<file path="config.mk">
export PLATFORM = ihp-sg13g2
export DESIGN_NAME = sop_pipe_flat
export DESIGN_NICKNAME = d
export VERILOG_FILES = /design/src/rtl/sop_pipe_if.sv /design/src/rtl/sop_pipe.sv /design/src/flat_wrapper.sv
export SDC_FILE = /design/constraint.sdc
export NUM_CORES = 1
export LEC_CHECK = 0
export ABC_AREA = 1
export BUFFER_PORTS_ARGS = -buffer_cell sg13g2_buf_2
export CORE_MARGIN = 20
export CORE_UTILIZATION = 35
export CTS_CLUSTER_DIAMETER = 200
export DETAILED_ROUTE_END_ITERATION = 10
export PLACE_DENSITY = 0.59
export RECOVER_POWER = 100
export SYNTH_ARGS = -nofsm -noshare
export SYNTH_HDL_FRONTEND = slang
export SYNTH_SLANG_ARGS = --single-unit
export TNS_END_PERCENT = 20
</file>
<file path="constraint.sdc">
create_clock -name clk -period 2.35 [get_ports clk]
set_input_delay 0.47 -clock clk [delete_from_list [all_inputs] [get_ports clk]]
set_output_delay 0.47 -clock clk [all_outputs]
set_load 0.02 [all_outputs]
</file>
<file path="src/rtl/sop_pipe_if.sv">
// Handshake bundle for sop_pipe: input word, result flags and hit counter.
// The producer/consumer side uses master; the pipeline itself uses slave.
interface sop_pipe_if #(
  parameter int W     = 3,
  parameter int NCH   = 4,
  parameter int CNT_W = 8
);
  logic             in_valid;
  logic             in_ready;
  logic [NCH*W-1:0] in_vec;
  logic [NCH-1:0]   in_f;
  logic [1:0]       mode;
  logic             out_valid;
  logic             out_ready;
  logic [NCH-1:0]   out_e;
  logic [CNT_W-1:0] hit_cnt;
  logic             clr_cnt;

  modport master (
    output in_valid, in_vec, in_f, mode,
    output out_ready, clr_cnt,
    input  in_ready, out_valid, out_e, hit_cnt
  );

  modport slave (
    input  in_valid, in_vec, in_f, mode,
    input  out_ready, clr_cnt,
    output in_ready, out_valid, out_e, hit_cnt
  );
endinterface

</file>
<file path="src/rtl/sop_pipe.sv">
// Multi-channel all-high/all-low/force detector, two-stage valid/ready
// pipeline with a saturating count of delivered non-zero results.
module sop_pipe #(
  parameter int W     = 3,
  parameter int NCH   = 4,
  parameter int CNT_W = 8
) (
  input  logic      clk,
  input  logic      rst_n,
  sop_pipe_if.slave bus
);
  typedef struct packed {
    logic [NCH-1:0] d;
    logic [NCH-1:0] g;
    logic [NCH-1:0] f;
    logic [1:0]     mode;
  } s1_t;

  localparam logic [CNT_W-1:0] CntMax = '1;

  s1_t              s1_q, s1_d, s1_new;
  logic             s1v_q, s1v_d;
  logic             ov_q, ov_d;
  logic [NCH-1:0]   e_q, e_d, e_new;
  logic [CNT_W-1:0] cnt_q, cnt_d;
  logic             adv2, acc, ohs;

  assign adv2          = ~ov_q | bus.out_ready;
  assign bus.in_ready  = ~s1v_q | adv2;
  assign acc           = bus.in_valid & bus.in_ready;
  assign ohs           = ov_q & bus.out_ready;
  assign bus.out_valid = ov_q;
  assign bus.out_e     = e_q;
  assign bus.hit_cnt   = cnt_q;

  always_comb begin
    s1_new      = '0;
    s1_new.f    = bus.in_f;
    s1_new.mode = bus.mode;
    for (int c = 0; c < NCH; c++) begin
      s1_new.d[c] = &bus.in_vec[c*W +: W];
      s1_new.g[c] = ~|bus.in_vec[c*W +: W];
    end
  end

  always_comb begin
    e_new = '0;
    unique case (1'b1)
      s1_q.mode == 2'd0: e_new = s1_q.d | s1_q.g | s1_q.f;
      s1_q.mode == 2'd1: e_new = s1_q.d | s1_q.g;
      s1_q.mode == 2'd2: e_new = (s1_q.d | s1_q.g) ^ s1_q.f;
      default:           e_new = s1_q.d & s1_q.f;
    endcase
  end

  always_comb begin
    s1_d  = s1_q;
    s1v_d = s1v_q;
    e_d   = e_q;
    ov_d  = ov_q;
    cnt_d = cnt_q;
    if (adv2) begin
      ov_d  = s1v_q;
      s1v_d = 1'b0;
      if (s1v_q) e_d = e_new;
    end
    if (acc) begin
      s1_d  = s1_new;
      s1v_d = 1'b1;
    end
    // clear wins over a coincident hit; that hit is dropped
    if (bus.clr_cnt) begin
      cnt_d = '0;
    end else if (ohs && |e_q && cnt_q != CntMax) begin
      cnt_d = cnt_q + CNT_W'(1);
    end
  end

  always_ff @(posedge clk or negedge rst_n) begin
    if (!rst_n) begin
      s1_q  <= '0;
      s1v_q <= 1'b0;
      e_q   <= '0;
      ov_q  <= 1'b0;
      cnt_q <= '0;
    end else begin
      s1_q  <= s1_d;
      s1v_q <= s1v_d;
      e_q   <= e_d;
      ov_q  <= ov_d;
      cnt_q <= cnt_d;
    end
  end
endmodule

</file>
<file path="src/flat_wrapper.sv">
// flat-port wrapper written by rule: the top's interface ports become plain ports
module sop_pipe_flat 
#(
  parameter int W     = 3,
  parameter int NCH   = 4,
  parameter int CNT_W = 8
)
  (clk, rst_n, bus_in_valid, bus_in_vec, bus_in_f, bus_mode, bus_out_ready, bus_clr_cnt, bus_in_ready, bus_out_valid, bus_out_e, bus_hit_cnt);
  sop_pipe_if #(.W(W), .NCH(NCH), .CNT_W(CNT_W)) bus_i ();
  input  logic clk;
  input  logic rst_n;
  input wire logic [$bits(bus_i.in_valid)-1:0] bus_in_valid;
  input wire logic [$bits(bus_i.in_vec)-1:0] bus_in_vec;
  input wire logic [$bits(bus_i.in_f)-1:0] bus_in_f;
  input wire logic [$bits(bus_i.mode)-1:0] bus_mode;
  input wire logic [$bits(bus_i.out_ready)-1:0] bus_out_ready;
  input wire logic [$bits(bus_i.clr_cnt)-1:0] bus_clr_cnt;
  output wire logic [$bits(bus_i.in_ready)-1:0] bus_in_ready;
  output wire logic [$bits(bus_i.out_valid)-1:0] bus_out_valid;
  output wire logic [$bits(bus_i.out_e)-1:0] bus_out_e;
  output wire logic [$bits(bus_i.hit_cnt)-1:0] bus_hit_cnt;
  assign bus_i.in_valid = bus_in_valid;
  assign bus_i.in_vec = bus_in_vec;
  assign bus_i.in_f = bus_in_f;
  assign bus_i.mode = bus_mode;
  assign bus_i.out_ready = bus_out_ready;
  assign bus_i.clr_cnt = bus_clr_cnt;
  assign bus_in_ready = bus_i.in_ready;
  assign bus_out_valid = bus_i.out_valid;
  assign bus_out_e = bus_i.out_e;
  assign bus_hit_cnt = bus_i.hit_cnt;
  sop_pipe #(.W(W), .NCH(NCH), .CNT_W(CNT_W)) u_core (.clk(clk), .rst_n(rst_n), .bus(bus_i));
endmodule
</file>
==> flow_summary_export.csv, run 1 <==
group,metric,value,unit
floorplanning,floorplan.core_area,0.00663,mm2
detailed_routing,pre_repair_dr_iteration_count,4,
detailed_routing,initial_detailed_routing_violation_count,38,
detailed_routing,vias,1166,
hold_path,worst_hold_path_type,"reg2reg",
yosys,yosys_warnings,1,
floorplanning,initial_core_util,37.3,%
final_layout,layout_commonest_cell,"dfrbpq_1",
cts,cts.path.max_buffers,2,
yosys,postSynthAreaPerCell,16.0,um2
hold_path,hold_path_depth,2,
final_layout,drive_gt1_share,12.5,%
cts,clock_input_transition_at_the_sequential_cells_of_the_worst_setup_and_hold_paths,0.05,ns
yosys,yosys.cell_types.count,20,
final_layout,antennaDiodeCount,0,
setup_path,critical_path.max_fanout,8,
setup_path,critical_path.max_stage_delay,0.31,ns
final_layout,finish.net_count,225,
run,cap_violations,0,
cts,clock_tree_from_tritoncts,"built",
cts,clock_latency,0.20,ns
final_layout,areaGrowthSynthToFinish,15.5,%
grt,grt_max_degree,9,
detailed_routing,post_drt_wl_per_cell,23.7,um
cts,ctsHoldBuffers,0,
outcome,run_status,"complete, no violations",
sta,fin_hold_ws,0.302,ns
setup_path,cp_num_buf_inv,0,
grt,first_pass_grt_wire_length,7650,um
final_layout,most-common-layout-cells,"dfrbpq_1, inv_1, buf_1",
grt,groute.usage.overall,4.47,%
yosys,post_synth_instance_area,0.00247,mm2
sta,fmaxAchievable,604,MHz
yosys,sequential_cell_area_fraction_in_the_yosys_report,55.4,%
sta,finalSetupTns,0,ns
setup_path,critPathKind,"reg2reg",
floorplanning,area_of_the_die,0.0154,mm2
yosys,postSynthCellCount,155,
floorplanning,die_h,124,um
setup_path,critPathLaunchType,"flop",
grt,first_global_vias,1209,
setup_path,crit_path_cell_trace,"nand3_1, nor3_1, nand4_1, nand2_1, nand2_1, nand2_1, nand2_1",
power,ir_drop,2.23,mV
final_layout,seqCellArea,0.00137,mm2
setup_path,endpoint_kind,"flop",
floorplanning,num_tap_cells,0,
place,place.gp.congestion,0.521,
yosys,postSynthRegisterBits,28,
cts,ctsRootBufferMaster,"buf_4",
sta,final.period_utilization,70.5,%
detailed_routing,viasPerCell,5.83,
sta,report.final.setup_viol,0,
grt,grt-ovfl-total,0,
floorplanning,die_x,124,um
sta,post-route-min-period,1.66,ns
sta,maxSlewViolCount,0,
grt,antenna_found_initial,0,
setup_path,worstRegToRegCells,7,
setup_path,worst_path_dominant_cell_family,"simple AND/OR/NAND/NOR gates",
detailed_routing,drcViolationCount,0,
detailed_routing,drt.antenna.violating_nets,0,
cts,cts-buffers-inserted,5,
setup_path,path_common_cell,"nand2_1",
detailed_routing,routed_wl,4750,um
place,placement.io_buffers,36,
sta,worst_tran_pin_value,0.330,ns
cts,ctsResizeCount,0,
floorplanning,io-pin-count,37,
sta,count_of_final_hold_check_violations,0,
sta,number_of_max_fanout_violations_in_the_final_report,0,
sta,grt_setup_unrepaired,"false",
cts,post-cts-setup-buffers,0,
place,place_hpwl,3830,um
final_layout,multi_input_area,949,um2
sta,worst_case_headroom_to_the_max_slew_limit,86.8,%
final_layout,fillerInstances,433,
sta,clock-skew-final,0.00332,ns
power,p_leak,242,nW
power,power-per-cell-area,374,mW/mm2
setup_path,cp_num_cells,7,
cts,cts.htree.levels,2,
yosys,syn-num-nets,178,
cts,numClockSinks,28,
setup_path,crit_required,2.44,ns
setup_path,worst_ep_arrival_time,1.74,ns
setup_path,critical-path-slowest-cell,"nand4_1",
floorplanning,num_rows,21,
cell type report:
cell class                      instances  area share [%]
Clock buffer                            5            2.54
Timing Repair Buffer                   42            11.9
Sequential cell                        28            48.0
Inverter                               23            4.38
Multi-Input combinational cell        102            33.2
cell families after synthesis:
family	count (synthesis)	synth area share (%)
AND/OR/NAND/NOR	63	22.3
AO/OA/AOI/OAI	32	11.8
flip-flops	28	55.4
buffers and inverters	25	5.65
multiplexers	5	3.67
XOR/XNOR	2	1.17
worst min-delay path: stages (launching register included):
cell and delay [ns]:
dfrbpq_1 0.18, inv_1 0.04, o21ai_1 0.04
sequential cells by signal (all words and copies together) (netlist names):
signal and count:
u_core.s1_q 14, u_core.bus.out_valid 1, u_core.bus.out_e 4, u_core.bus.hit_cnt 8, u_core.s1v_q 1
cells in the mapped netlist, drive strengths merged:
library cell  number  area (um2)
a21oi             19         172
inv               23         125
nor4               1        10.9
a22oi              1        10.8
nor2b              1        9.07
nand3              9        81.6
o21ai             12         109
buf                2        14.5
nand4              9        98.0
xor2               2        29.0
nor3               9        88.9
mux2               5        90.7
nand2b             1        9.07
nand2             20         152
dfrbpq            28        1370
nor2              11        79.8
and3               1        12.7
and2               1        9.07
path summary, 6_finish.rpt:
path | startpoint | endpoint | slack (ns)
worst max-delay path | u_core.bus.hit_cnt[0]$_DFFE_PN0P_ | u_core.bus.hit_cnt[4]$_DFFE_PN0P_ | 0.69
worst min-delay path | u_core.s1v_q$_DFFE_PN0P_ | u_core.bus.out_valid$_DFFE_PN0P_ | 0.30
worst max register to register | u_core.bus.hit_cnt[0]$_DFFE_PN0P_ | u_core.bus.hit_cnt[4]$_DFFE_PN0P_ | 0.69
worst min register to register | u_core.s1v_q$_DFFE_PN0P_ | u_core.bus.out_valid$_DFFE_PN0P_ | 0.30
max in group asynchronous | rst_n | u_core.bus.out_e[1]$_DFFE_PN0P_ | 1.22
min in group asynchronous | rst_n | u_core.s1_q[7]$_DFFE_PN0P_ | 0.59
per-layer routing:
layer,vias to the layer above,GRT usage [%],routed length [um]
Metal5,-,0,0
Metal4,0,0,55
Metal3,14,6.85,2090
Metal1,643,-,-
Metal2,509,11.6,2610
report_power, final:
| group | internal, mW | total, mW | switching (mW) |
|---|---|---|---|
| Sequential | 0.716 | 0.746 | 0.0297 |
| Clock | 0.0788 | 0.177 | 0.0983 |
| Combinational | 0.0558 | 0.148 | 0.0918 |
stage by stage:
stage | util, % | total power [mW] | setup slack, ns | area (um2) | std cells
floorplan | - | 0.841 | 0.995 | 2470 | 155
global placement | 42.7 | 0.910 | 0.993 | 2830 | 195
detailed placement | 42.7 | 0.915 | 0.930 | 2830 | 195
CTS | 43.8 | 1.09 | 0.933 | 2900 | 200
global route | 43.1 | 1.12 | 0.535 | 2860 | 200
finish | 43.1 | 1.07 | 0.693 | 2860 | 200
No activity file was read; power rests on OpenSTA's default activity.
==> run 2: changes to the inputs <==
- clock period: 2.35 -> 1.71 ns (I/O delays scaled with it)
==> flow_summary_export.csv, run 2 (synthesized netlist as in run 1, its figures left out) <==
group,metric,value,unit
detailed_routing,drcViolationCount,0,
floorplanning,num_tap_cells,0,
floorplanning,io-pin-count,37,
cts,ctsRootBufferMaster,"buf_4",
cts,ctsHoldBuffers,0,
sta,number_of_max_fanout_violations_in_the_final_report,0,
place,placement.io_buffers,36,
cts,clock_tree_from_tritoncts,"built",
cts,clock_input_transition_at_the_sequential_cells_of_the_worst_setup_and_hold_paths,0.05,ns
sta,count_of_final_hold_check_violations,0,
detailed_routing,post_drt_wl_per_cell,22.8,um
floorplanning,area_of_the_die,0.0154,mm2
hold_path,worst_hold_startpoint,"bus_clr_cnt",
grt,grt_max_degree,9,
detailed_routing,initial_detailed_routing_violation_count,43,
grt,first_pass_grt_wire_length,7390,um
cts,ctsResizeCount,0,
setup_path,crit_required,1.79,ns
sta,grt_setup_unrepaired,"false",
setup_path,worst_ep_arrival_time,1.56,ns
cts,clock_latency,0.19,ns
cts,cts.path.max_buffers,2,
place,place_hpwl,3760,um
sta,layout_setup_ws,0.232,ns
setup_path,critical_path.startpoint,"u_core.bus.hit_cnt[0]$_DFFE_PN0P_",
hold_path,worst_hold_path_type,"in2reg",
final_layout,antennaDiodeCount,0,
final_layout,areaGrowthSynthToFinish,16.9,%
final_layout,drive_gt1_share,13.3,%
cts,numClockSinks,28,
floorplanning,die_h,124,um
grt,groute.usage.overall,4.33,%
detailed_routing,viasPerCell,5.83,
detailed_routing,vias,1183,
cts,post-cts-setup-buffers,0,
final_layout,finish.net_count,228,
grt,grt-ovfl-total,0,
floorplanning,num_rows,21,
final_layout,register_containing_the_most_flip_flops_in_the_final_layout,"u_core.s1_q",
sta,worst_case_headroom_to_the_max_slew_limit,89.4,%
final_layout,layout_commonest_cell,"dfrbpq_1",
grt,antenna_found_initial,0,
detailed_routing,drt.antenna.violating_nets,0,
run,cap_violations,0,
power,p_leak,243,nW
sta,post-route-min-period,1.48,ns
grt,first_global_vias,1215,
setup_path,timing.rr.start,"u_core.bus.hit_cnt[0]$_DFFE_PN0P_",
detailed_routing,wl_metal3,2020,um
floorplanning,initial_core_util,37.3,%
sta,final.period_utilization,86.4,%
sta,worst_tran_pin_value,0.267,ns
sta,clock-skew-final,0.00186,ns
sta,maxSlewViolCount,0,
floorplanning,floorplan.core_area,0.00663,mm2
detailed_routing,routed_wl,4630,um
sta,finalSetupTns,0,ns
detailed_routing,pre_repair_dr_iteration_count,4,
detailed_routing,metal2Wirelength,2470,um
power,power-per-cell-area,508,mW/mm2
final_layout,most-common-layout-cells,"dfrbpq_1, buf_1, inv_1",
setup_path,critical_path.max_fanout,8,
cts,cts.htree.levels,2,
power,ir_drop,7.14,mV
setup_path,endpoint_kind,"flop",
setup_path,critPathKind,"reg2reg",
place,dp_worst_setup_slack,0.338,ns
place,place.gp.congestion,0.516,
final_layout,largest_register_ffs,14,
floorplanning,die_x,124,um
setup_path,critPathLaunchType,"flop",
cts,cts-buffers-inserted,5,
outcome,run_status,"complete, no violations",
detailed_routing,metal4_wirelength,134,um
sta,report.final.setup_viol,0,
sta,fmaxAchievable,677,MHz
run 2: changes by cell type in the layout (fill, tap and decap cells not counted), sizes merged:
cell and change:
buf +3
run 2: area by class of cell:
class	count	area, um2
fill	420	3740
sequential	28	1370
multi-input combinational	102	960
timing repair buffer	45	363
inverter	23	125
clock buffer	5	72.6
run 2: path summary, 6_finish.rpt:
kind | slack [ns] | cells after the start | endpoint
max in group asynchronous | 0.79 | 3 | u_core.bus.out_e[3]$_DFFE_PN0P_
min reg2reg | 0.30 | 2 | u_core.s1_q[9]$_DFFE_PN0P_
min | 0.29 | 2 | u_core.bus.hit_cnt[7]$_DFFE_PN0P_
max reg2reg | 0.23 | 7 | u_core.bus.hit_cnt[4]$_DFFE_PN0P_
max | 0.23 | 7 | u_core.bus.hit_cnt[4]$_DFFE_PN0P_
min in group asynchronous | 0.44 | 1 | u_core.bus.out_e[1]$_DFFE_PN0P_
run 2: worst max-delay path, cell delays in order (launching register included):
cell and delay (ns):
dfrbpq_1 0.24, nand3_1 0.21, nor3_2 0.19, nand4_1 0.28, nand2_1 0.25, nand2_2 0.10, nand2_1 0.05, nand2_1 0.05
run 2: layer usage:
metal	track usage (%)	part of all wire, %
Metal2	11.2	53
Metal3	6.72	44
Metal4	0	2.9
Metal5	0	0
run 2: stage by stage:
step	cell area, um2	utilization [%]	cells	hold slack [ns]	power (mW)
2_1_floorplan	2470	-	155	0.270	1.16
3_3_place_gp	2850	43.0	198	0.284	1.25
3_5_place_dp	2850	43.0	198	0.287	1.26
4_1_cts	2930	44.1	203	0.284	1.50
5_1_grt	2890	43.6	203	0.276	1.54
6_report	2890	43.6	203	0.294	1.47
run 2: power by group:
| part | internal (mW) | switching, mW |
|---|---|---|
| logic | 0.0788 | 0.127 |
| registers | 0.985 | 0.0423 |
| clock network | 0.108 | 0.127 |
| total | 1.17 | 0.297 |
